### config.mk
export PLATFORM = asap7
export DESIGN_NAME = tank_level_tracker
export DESIGN_NICKNAME = d
export VERILOG_FILES = /design/src/rtl/tank_level_tracker.sv
export SDC_FILE = /design/constraint.sdc
export NUM_CORES = 1
export LEC_CHECK = 0
export ABC_AREA = 0
export BUFFER_PORTS_ARGS = -buffer_cell BUFx4_ASAP7_75t_R
export CORE_MARGIN = 2.5
export CORE_UTILIZATION = 35
export CORNER = WC
export DETAILED_ROUTE_END_ITERATION = 10
export MAX_ROUTING_LAYER = M5
export PLACE_DENSITY = 0.6
export SYNTH_ARGS = -nofsm -noshare
export SYNTH_HDL_FRONTEND = slang
export SYNTH_SLANG_ARGS = --single-unit
### constraint.sdc
# times in ps, capacitances in fF
create_clock -name clk -period 483 [get_ports clk]
set_clock_uncertainty 20 [all_clocks]
set_input_delay 24.15 -clock clk [delete_from_list [all_inputs] [get_ports clk]]
set_output_delay 24.15 -clock clk [all_outputs]
set_load 1 [all_outputs]
### src/rtl/tank_level_tracker.sv
// tank_level_tracker: debounced N-probe thermometer level tracker; define FAULT_LATCH_EN to latch invalid readings in a FAULT state
module tank_level_tracker #(
    parameter int N_LEVELS = 3,
    parameter int DEBOUNCE_CYCLES = 4
) (
    input  logic                            clk,
    input  logic                            rst,
    input  logic                            start,
    input  logic [N_LEVELS-1:0]             sensor,
    output logic [N_LEVELS-1:0]             level,
    output logic [$clog2(N_LEVELS+1)-1:0]   level_idx,
    output logic                            dir_up,
    output logic                            step,
    output logic                            valid,
    output logic                            sensor_err
);
    localparam int IW = $clog2(N_LEVELS + 1);
    localparam int CW = $clog2(DEBOUNCE_CYCLES + 1);
    localparam logic [1:0] IDLE = 2'd0;
    localparam logic [1:0] TRACK = 2'd1;
`ifdef FAULT_LATCH_EN
    localparam logic [1:0] FAULT = 2'd2;
`endif
    localparam logic [CW-1:0] CNT_MAX = CW'(DEBOUNCE_CYCLES);
    localparam logic [CW-1:0] CNT_ACC = CW'(DEBOUNCE_CYCLES - 1);

    logic [1:0]          st;
    logic [N_LEVELS-1:0] samp, tgt, tgt_inc;
    logic [CW-1:0]       cnt;
    logic [IW-1:0]       tgt_idx;
    logic                first, have, tgt_ok;

    function automatic logic [IW-1:0] ones(input logic [N_LEVELS-1:0] v);
        ones = '0;
        for (int i = 0; i < N_LEVELS; i++) ones = ones + IW'(v[i]);
    endfunction

    assign level_idx = ones(level);
    assign tgt_idx   = ones(tgt);
    assign tgt_inc   = tgt + N_LEVELS'(1);
    // contiguous ones from bit0 iff adding one clears every set bit
    assign tgt_ok    = ~|(tgt & tgt_inc);

    always_ff @(posedge clk) begin
        if (rst) begin
            st         <= IDLE;
            level      <= '0;
            dir_up     <= 1'b0;
            step       <= 1'b0;
            valid      <= 1'b0;
            sensor_err <= 1'b0;
            samp       <= '0;
            cnt        <= '0;
            tgt        <= '0;
            first      <= 1'b1;
            have       <= 1'b0;
        end else begin
            step <= 1'b0;
            if (st == IDLE) begin
                valid <= 1'b0;
                if (start) begin
                    st    <= TRACK;
                    cnt   <= '0;
                    first <= 1'b1;
                    have  <= 1'b0;
                end
            end else if (!start) begin
                st    <= IDLE;
                valid <= 1'b0;
`ifdef FAULT_LATCH_EN
                if (st == FAULT) sensor_err <= 1'b0;
`endif
            end else if (st == TRACK) begin
                if (sensor != samp) begin
                    samp <= sensor;
                    cnt  <= CW'(1);
                end else begin
                    if (cnt != CNT_MAX) cnt <= cnt + CW'(1);
                    if (cnt == CNT_ACC) begin
                        tgt  <= sensor;
                        have <= 1'b1;
                    end
                end
                if (have) begin
                    if (!tgt_ok) begin
                        sensor_err <= 1'b1;
`ifdef FAULT_LATCH_EN
                        st    <= FAULT;
                        valid <= 1'b0;
`endif
                    end else begin
                        sensor_err <= 1'b0;
                        if (first) begin
                            level <= tgt;
                            valid <= 1'b1;
                            first <= 1'b0;
                            step  <= (tgt != level);
                            if (tgt_idx != level_idx) dir_up <= (tgt_idx > level_idx);
                        end else if (tgt_idx > level_idx) begin
                            level  <= {level[N_LEVELS-2:0], 1'b1};
                            dir_up <= 1'b1;
                            step   <= 1'b1;
                        end else if (tgt_idx < level_idx) begin
                            level  <= level >> 1;
                            dir_up <= 1'b0;
                            step   <= 1'b1;
                        end
                    end
                end
            end
        end
    end
endmodule

==> results of run 1 <==
registers in the layout, summed over array words and instances (netlist names):
name and cells:
level 3, sensor_err 1, cnt 3, dir_up 1, step 1, valid 1
have 1, st 1, tgt 3, first 1, samp 3
what timing repair did:
item | 4_1_cts | 5_1_grt
hold buffers | 6 | 0
pin swaps | 2 | 2
endpoints found under the hold margin | 11 | 0
setup endpoints to repair | 3 | 4
setup buffers | 4 | 2
gates resized for setup | 0 | 2
cell families (layout without fill, tap and decap cells):
family	after synthesis	after routing	share of synthesized area, %
XOR/XNOR	6	6	6.13
AND/OR/NAND/NOR	50	50	30.2
buffers and inverters	28	56	10.6
AO/OA/AOI/OAI	21	21	15.2
adder cells (fa/ha/maj)	2	2	2.60
flip-flops	19	19	35.3
power by group through the flow:
| stage | clock (uW) | combinational, uW | sequential [uW] |
|---|---|---|---|
| finish | 18.0 | 5.60 | 37.5 |
| global route | 19.8 | 5.88 | 37.6 |
| CTS | 18.4 | 5.63 | 37.5 |
| detailed placement | 0 | 5.08 | 39.1 |
| global placement | 0 | 5.03 | 39.1 |
| floorplan | 0 | 3.78 | 39.0 |
worst max-delay path: stages (launching register included):
cell and delay, ps:
DFFHQNx1 94, INVx2 22, FAx1 118, OR2x2 54
AND5x1 44, OR4x1 62, OR4x1 55, OA211x2 55
metrics by stage:
stage	worst slack, ps	power, uW	hold WS, ps
after detailed placement	-45.8	44.2	35.9
after floorplan	-66.9	42.8	-4.53
after global placement	-32.0	44.1	35.4
after global routing	-59.7	63.2	1.54
final	-37.3	61.1	5.66
after CTS	-32.7	61.5	3.90
worst max-delay path by stage:
stage               slack [ps]      from        to  cells past startpoint
global route               -60  level[1]  level[1]                      7
CTS                        -33  level[2]  level[1]                      7
floorplan                  -67  level[2]  level[1]                      8
global placement           -32  level[1]  level[1]                      7
finish                     -37  level[1]  level[1]                      7
detailed placement         -46  level[1]  level[1]                      7
per-layer routing:
metal  track usage, %  up-vias  wire length, um
M1                  -      469                -
M2               5.56      589              114
M3               5.26       48              138
M4               1.29       12               25
M5              0.777        0                9
M6                  -        0                0
M7                  -        -                0
placed cells by master, fill, tap and decap left out, drive strengths merged, types with 3 or more instances in the layout:
master,netlist,final
AO21,4,4
INV,17,17
NAND2,10,10
OA211,9,9
BUF,11,39
XOR2,3,3
DFFHQN,19,19
NOR2,6,6
OR3,9,9
OR4,7,7
AND2,6,6
OR2,4,4
XNOR2,3,3
AND3,4,4
final cells by class:
| class | count | area share (%) |
|---|---|---|
| Tap cell | 48 | 7.16 |
| Timing Repair Buffer | 35 | 15.3 |
| Multi-Input combinational cell | 79 | 43.5 |
| Sequential cell | 19 | 28.4 |
| Clock buffer | 4 | 1.49 |
| Inverter | 17 | 4.18 |
==> summary.md, run 1 <==
| Metric | Value |
|---|---|
| Top cells by count, synth | `DFFHQNx1 (19), INVx1 (16), NAND2x1 (10)` |
| Setup ws final | `-37.3 ps` |
| Residual DRC | `0` |
| Share of cells above drive strength 1 | `47.4%` |
| Min Clock Period, post-route | `520 ps` |
| Combinational Power Share | `9.2%` |
| Kind of critical path | `reg2reg` |
| I/O pin count | `15` |
| Filler instances | `218` |
| Most common cell in the netlist | `DFFHQNx1` |
| Synth top area cells | `DFFHQNx1 (35%), OA211x2 (6.7%), NAND2x1 (5.6%)` |
| CTS Buf Count | `3` |
| Sw Ratio | `23.4%` |
| Failing checks | `setup timing` |
| Net count after synthesis | `134` |
| Synth Area per Inst | `0.125 um2` |
| GPL Wtd Cong | `0.493` |
| Post-Synthesis Cells | `126` |
| Nets | `163` |
| Post-route cell area | `19.5 um2` |
| Int Power | `46.5 uW` |
| Cells on worst reg2reg path | `7` |
| # clock sinks | `19` |
| Ys Warns | `1` |
| Synthesized flop and latch total | `19` |
| Endpoints failing setup | `3` |
| Worst-Margin Slew | `144 ps` |
| Area growth from synthesis to layout | `24.4%` |
| Status | `finished, violations left` |
| HP Class | `in2reg` |
| Iteration count of the initial detailed-routing pass | `2` |
| Worst skew pair latency | `68 ps` |
| Die ar. | `137 um2` |
| H-tree depth | `1` |
| CP Launch Type | `flip-flop` |
| R2R Setup Slk | `-37 ps` |
| Area leader, netlist | `DFFHQNx1` |
| Hold path start | `start` |
| Leakage | `0.293 uW` |
| Maximum vdd ir drop | `0.742 mV` |
| Final wirelength | `288 um` |
| Reg-to-reg endpoint | `level[1]` |
| Reg-to-Reg Start | `level[1]` |
| Cell area power density | `3130 mW/mm2` |
| Core area | `43.0 um2` |
| I/O Buffers | `14` |
| Via/cell ratio | `5.53` |
| Vias in the first global route | `1060` |
| Root Driver | `BUFx2` |
| Ant diodes | `0` |
| Yosys cell types | `29` |
| Storage element area | `5.54 um2` |
| Grt total ovfl | `0` |
| Max-cap viol count | `0` |
| Highest Clock Rate | `1920 MHz` |
| Setup_tns | `-88.7 ps` |
| Clock Pin Slew Worst Setup and Hold Paths | `53 ps` |
| Wire per inst | `1.43 um` |
| Seq/Total Area, Yosys | `35.3%` |
| Post-Syn Area | `15.7 um2` |
| Worst Path Max Fanout | `4` |
| Clock Path Buffers | `2` |
| Hold Vio Cnt, Final | `0` |
| CP arrival | `574 ps` |
| RSZ-0062 raised after global routing | `true` |
| Sequential power share | `61.3%` |
| Area of the multi-input gates | `8.50 um2` |
| DRT iter0 DRCs | `8` |
| First-pass GRT wire length | `469 um` |
| CTS tree | `built` |
| Initial Utilization | `36.5%` |
| Largest net degree at the start of global routing | `16` |
| Hold Path Stages | `4` |
| CP required | `536 ps` |
| Die Height | `11.7 um` |
| Clk network pwr share | `29.5%` |
| Asr flop ratio synth | `0%` |
| Post-synth top area share | `35.3%` |
| Placed cells | `187` |
| Worst Hold Path EP | `cnt[0]` |
| Crit share post-route | `108%` |
| Post-layout util | `45.4%` |
| Area after DPL | `18.4 um2` |
| Hpwl dp | `226 um` |
| Net Sw Power | `14.3 uW` |
| Crit end category | `flip-flop` |
| Tot GR Track Use | `3.45%` |
| Worst slew margin | `54.9%` |
| Ys flop type | `DFFHQNx1` |
| Final count of pins violating max slew | `0` |
| Chip width | `11.7 um` |
| Post-route ant nets | `0` |
| Cell Count, Final, Fillers Out | `202` |
| Placement Rows | `24` |
| DR vias | `1118` |
No activity file was read; power rests on OpenSTA's default activity.
==> run 2: changes to the inputs <==
--- a/config.mk
+++ b/config.mk
@@ -7,6 +7,7 @@
 export LEC_CHECK = 0
 export ABC_AREA = 0
 export BUFFER_PORTS_ARGS = -buffer_cell BUFx4_ASAP7_75t_R
+export CORE_ASPECT_RATIO = 1.75
 export CORE_MARGIN = 2.5
 export CORE_UTILIZATION = 35
 export CORNER = WC
==> summary.md, run 2 (synthesized netlist as in run 1, its figures left out) <==
| Metric | Value |
|---|---|
| First-pass GRT wire length | `481 um` |
| Crit share post-route | `106%` |
| Hold Vio Cnt, Final | `0` |
| Worst skew pair latency | `69 ps` |
| WP buf/inv | `0` |
| Chip width | `10.1 um` |
| Kind of critical path | `reg2reg` |
| Leakage | `0.306 uW` |
| HP Class | `in2reg` |
| Failing checks | `setup timing` |
| Via/cell ratio | `5.05` |
| Initial Utilization | `36.2%` |
| Status | `finished, violations left` |
| Largest net degree at the start of global routing | `16` |
| Worst slew margin | `57.1%` |
| DRT iter0 DRCs | `42` |
| Clock Pin Slew Worst Setup and Hold Paths | `54 ps` |
| CP delay by family, top | `simple AND/OR/NAND/NOR gates` |
| Total power | `66.5 uW` |
| Dpl ws | `-44.7 ps` |
| Hpwl dp | `243 um` |
| Max incr delay on CP | `123 ps` |
| CTS Buf Count | `3` |
| Placement Rows | `32` |
| Die Height | `13.9 um` |
| # clock sinks | `19` |
| Clock Path Buffers | `2` |
| Final count of pins violating max slew | `0` |
| Grt total ovfl | `0` |
| Share of cells above drive strength 1 | `48.1%` |
| Vias in the first global route | `1153` |
| H-tree depth | `1` |
| Final wirelength | `296 um` |
| CTS tree | `built` |
| Post-layout util | `47.1%` |
| DR vias | `1120` |
| Commonest non-fill, non-tap cell in the layout | `BUFx2` |
| Wire per inst | `1.33 um` |
| Crit end category | `flip-flop` |
| Ant diodes | `0` |
| Nets | `167` |
| GPL Wtd Cong | `0.506` |
| Core area | `43.4 um2` |
| Filler instances | `261` |
| Cell area power density | `3250 mW/mm2` |
| Area growth from synthesis to layout | `30.2%` |
| Endpoints failing setup | `3` |
| Most used cell, CP | `OR4x1` |
| CP arrival | `565 ps` |
| Tot GR Track Use | `3.45%` |
| CP required | `537 ps` |
| I/O Buffers | `14` |
| Setup ws final | `-28.0 ps` |
| Residual DRC | `0` |
| I/O pin count | `15` |
| Worst-path cell chain | `FAx1, OR2x2, AND5x1, OR4x1, OR4x1, OA211x2` |
| Setup_tns | `-58.6 ps` |
| Commonest non-fill, non-tap cells in the layout | `BUFx2 (24), DFFHQNx1 (19), INVx1 (14), BUFx4 (14), NAND2x1 (10)` |
| Worst-Margin Slew | `137 ps` |
| Die ar. | `139 um2` |
| Root Driver | `BUFx2` |
| Max-cap viol count | `0` |
| Min Clock Period, post-route | `511 ps` |
| RSZ-0062 raised after global routing | `true` |
| Slowest CP cell | `FAx1` |
| Maximum vdd ir drop | `1.61 mV` |
| Worst Path Max Fanout | `3` |
| CP Launch Type | `flip-flop` |
| Hold slack | `6.06 ps` |
| Highest Clock Rate | `1960 MHz` |
| Post-route ant nets | `0` |
| Iteration count of the initial detailed-routing pass | `3` |
-- run 2: final timing paths --
path / from / endpoint / slack [ps] / cells past startpoint
max: tgt[0] / level[1] / -28 / 6
min: rst / have / 6 / 4
max reg2reg: tgt[0] / level[1] / -28 / 6
min reg2reg: dir_up / dir_up / 77 / 2
-- run 2: tightest hold or removal path, cell delays in order --
cell	delay [ps]
BUFx2	19
BUFx4	34
AO21x1	27
NOR2x1	17
-- run 2: through the flow --
stage / area (um2) / cells
global placement: 19.0 / 205
CTS: 20.2 / 219
finish: 20.4 / 222
detailed placement: 19.0 / 205
global route: 20.4 / 222
floorplan: 15.7 / 126
-- run 2: final cells by class --
class	instances	area (um2)	area share (%)
Multi-Input combinational cell	79	8.50	41.6
Sequential cell	19	5.54	27.1
Timing Repair Buffer	39	3.31	16.2
Tap cell	64	1.87	9.13
Inverter	17	0.802	3.92
Clock buffer	4	0.423	2.07
-- run 2: layer usage --
metal	GRT usage, %	up-vias	routed length, um
M1	-	477	-
M2	4.32	600	100
M3	6.30	33	171
M4	1.08	10	18
M5	0.962	0	7
M6	-	0	0
M7	-	-	0
-- run 2: timing repair --
| action | CTS | global route |
|---|---|---|
| pin swaps | 2 | 4 |
| hold buffers | 8 | 0 |
| gates resized for setup | 1 | 0 |
| setup buffers | 2 | 3 |
| setup endpoints to repair | 4 | 6 |
| gates cloned | 0 | 0 |
| endpoints found under the hold margin | 11 | 0 |
-- run 2: power by group --
| group | internal, uW | leakage, uW | total [uW] | switching [uW] |
|---|---|---|---|---|
| Clock | 11.8 | 0.00707 | 23.3 | 11.5 |
| Combinational | 3.09 | 0.249 | 5.74 | 2.39 |
| Sequential | 36.9 | 0.0493 | 37.5 | 0.531 |
==> run 3: changes to the inputs <==
--- a/config.mk
+++ b/config.mk
@@ -6,7 +6,7 @@
 export NUM_CORES = 1
 export LEC_CHECK = 0
 export ABC_AREA = 0
-export BUFFER_PORTS_ARGS = -buffer_cell BUFx4_ASAP7_75t_R
+export BUFFER_PORTS_ARGS = -buffer_cell BUFx2_ASAP7_75t_R
 export CORE_ASPECT_RATIO = 1.75
 export CORE_MARGIN = 2.5
 export CORE_UTILIZATION = 35
==> summary.md, run 3 (synthesized netlist as in run 1, its figures left out) <==
| Metric | Value |
|---|---|
| Max-cap viol count | `0` |
| CP Launch Type | `flip-flop` |
| Highest Clock Rate | `1910 MHz` |
| Hold Vio Cnt, Final | `0` |
| Min Clock Period, post-route | `523 ps` |
| Worst Path Max Fanout | `4` |
| Hpwl dp | `238 um` |
| Vias in the first global route | `1152` |
| DRT iter0 DRCs | `57` |
| # clock sinks | `19` |
| Reg-to-reg endpoint | `level[1]` |
| Most used cell, CP | `OR4x1` |
| Worst Hold Path EP | `have` |
| Share of cells above drive strength 1 | `50.9%` |
| Ant diodes | `0` |
| Post-route ant nets | `0` |
| CP delay by family, top | `simple AND/OR/NAND/NOR gates` |
| Worst-path cell chain | `INVx2, FAx1, OR2x2, AND5x2, OR4x1, OR4x1, OA211x2` |
| Leakage | `0.294 uW` |
| Hold path start | `rst` |
| Cells on worst reg2reg path | `7` |
| Crit end category | `flip-flop` |
| Reg-to-Reg Start | `level[2]` |
| Crit share post-route | `108%` |
| Placement Rows | `32` |
| R2R Setup Slk | `-40 ps` |
| HP Class | `in2reg` |
| WP buf/inv | `1` |
| Kind of critical path | `reg2reg` |
| Endpoints failing setup | `3` |
| Nets | `172` |
| Clock Pin Slew Worst Setup and Hold Paths | `51 ps` |
| Die Height | `13.9 um` |
| Cell area power density | `2970 mW/mm2` |
| Max incr delay on CP | `113 ps` |
| GPL Wtd Cong | `0.520` |
| I/O pin count | `15` |
| Tot GR Track Use | `3.56%` |
| CP required | `531 ps` |
| I/O Buffers | `14` |
| CTS Buf Count | `3` |
| Post-route cell area | `20.5 um2` |
| Root Driver | `BUFx2` |
| Placed cells | `205` |
| Cell Count, Final, Fillers Out | `227` |
| First-pass GRT wire length | `502 um` |
| Die ar. | `139 um2` |
| Core area | `43.4 um2` |
| Initial Utilization | `36.2%` |
| Via/cell ratio | `5.07` |
| Chip width | `10.1 um` |
| Final wirelength | `305 um` |
| Wire per inst | `1.34 um` |
| Worst-Margin Slew | `139 ps` |
| RSZ-0062 raised after global routing | `true` |
| Maximum vdd ir drop | `0.949 mV` |
| Largest net degree at the start of global routing | `16` |
| H-tree depth | `1` |
| Failing checks | `setup timing` |
| Area after DPL | `18.6 um2` |
| Slowest CP cell | `FAx1` |
| DR vias | `1152` |
| CP arrival | `570 ps` |
| Hold Path Stages | `4` |
| CTS tree | `built` |
| Commonest non-fill, non-tap cells in the layout | `BUFx2 (46), DFFHQNx1 (19), INVx1 (14)` |
| Worst slew margin | `56.4%` |
| Commonest non-fill, non-tap cell in the layout | `BUFx2` |
| Setup ws final | `-39.5 ps` |
| Worst skew pair latency | `68 ps` |
| Post-layout util | `47.2%` |
| Clock Path Buffers | `2` |
| Final count of pins violating max slew | `0` |
| Grt total ovfl | `0` |
| Residual DRC | `0` |
| Iteration count of the initial detailed-routing pass | `4` |
| Critical path origin | `level[2]` |
| Area growth from synthesis to layout | `30.4%` |
| Status | `finished, violations left` |
-- run 3: changes by cell type in the layout (fill, tap and decap cells not counted), sizes merged --
cell	delta
BUF	+5
-- run 3: worst reg2reg max path, stage delays in order, from the launching register on --
cell and delay (ps):
DFFHQNx1 96, INVx2 22, FAx1 113, OR2x2 60, AND5x2 42, OR4x1 61
OR4x1 55, OA211x2 54
-- run 3: power by group --
group / internal (uW) / switching [uW] / leakage (uW)
clock network: 6.57 / 11.3 / 0.00377
registers: 36.9 / 0.536 / 0.0493
logic: 2.78 / 2.41 / 0.241
total: 46.2 / 14.2 / 0.294
-- run 3: repair_timing --
action / 4_1_cts / 5_1_grt
gates resized for setup: 1 / 3
hold buffers: 8 / 0
gates cloned: 0 / 0
pin swaps: 6 / 4
setup endpoints to repair: 4 / 6
endpoints found under the hold margin: 11 / 0
setup buffers: 9 / 2
-- run 3: worst max-delay path by stage --
| stage | to | cells after the start |
|---|---|---|
| final | level[1] | 7 |
| after global routing | level[1] | 7 |
| after CTS | level[1] | 7 |
| after detailed placement | level[1] | 7 |
| after global placement | level[1] | 7 |
| after floorplan | level[1] | 8 |
-- run 3: cell type report --
| class | instances | area (um2) |
|---|---|---|
| tap | 64 | 1.87 |
| sequential | 19 | 5.54 |
| timing repair buffer | 44 | 3.24 |
| clock buffer | 4 | 0.292 |
| inverter | 17 | 0.802 |
| multi-input combinational | 79 | 8.73 |
| fill | 252 | 22.9 |
-- run 3: through the flow --
| step | hold slack (ps) | total power [uW] | worst slack, ps | setup TNS [ps] |
|---|---|---|---|---|
| final | 2.61 | 60.8 | -39.5 | -98.0 |
| after global placement | 33.4 | 43.8 | -28.5 | -66.4 |
| after floorplan | -4.53 | 42.8 | -66.9 | -176 |
| after CTS | 1.46 | 60.9 | -45.2 | -93.2 |
| after global routing | 1.24 | 62.0 | -61.3 | -172 |
| after detailed placement | 34.1 | 43.8 | -43.8 | -107 |
-- run 3: routing by layer --
metal	GRT usage, %	routed length, um
M7	-	0
M6	-	0
M5	1.25	11
M4	1.05	18
M3	6.07	166
M2	4.79	109
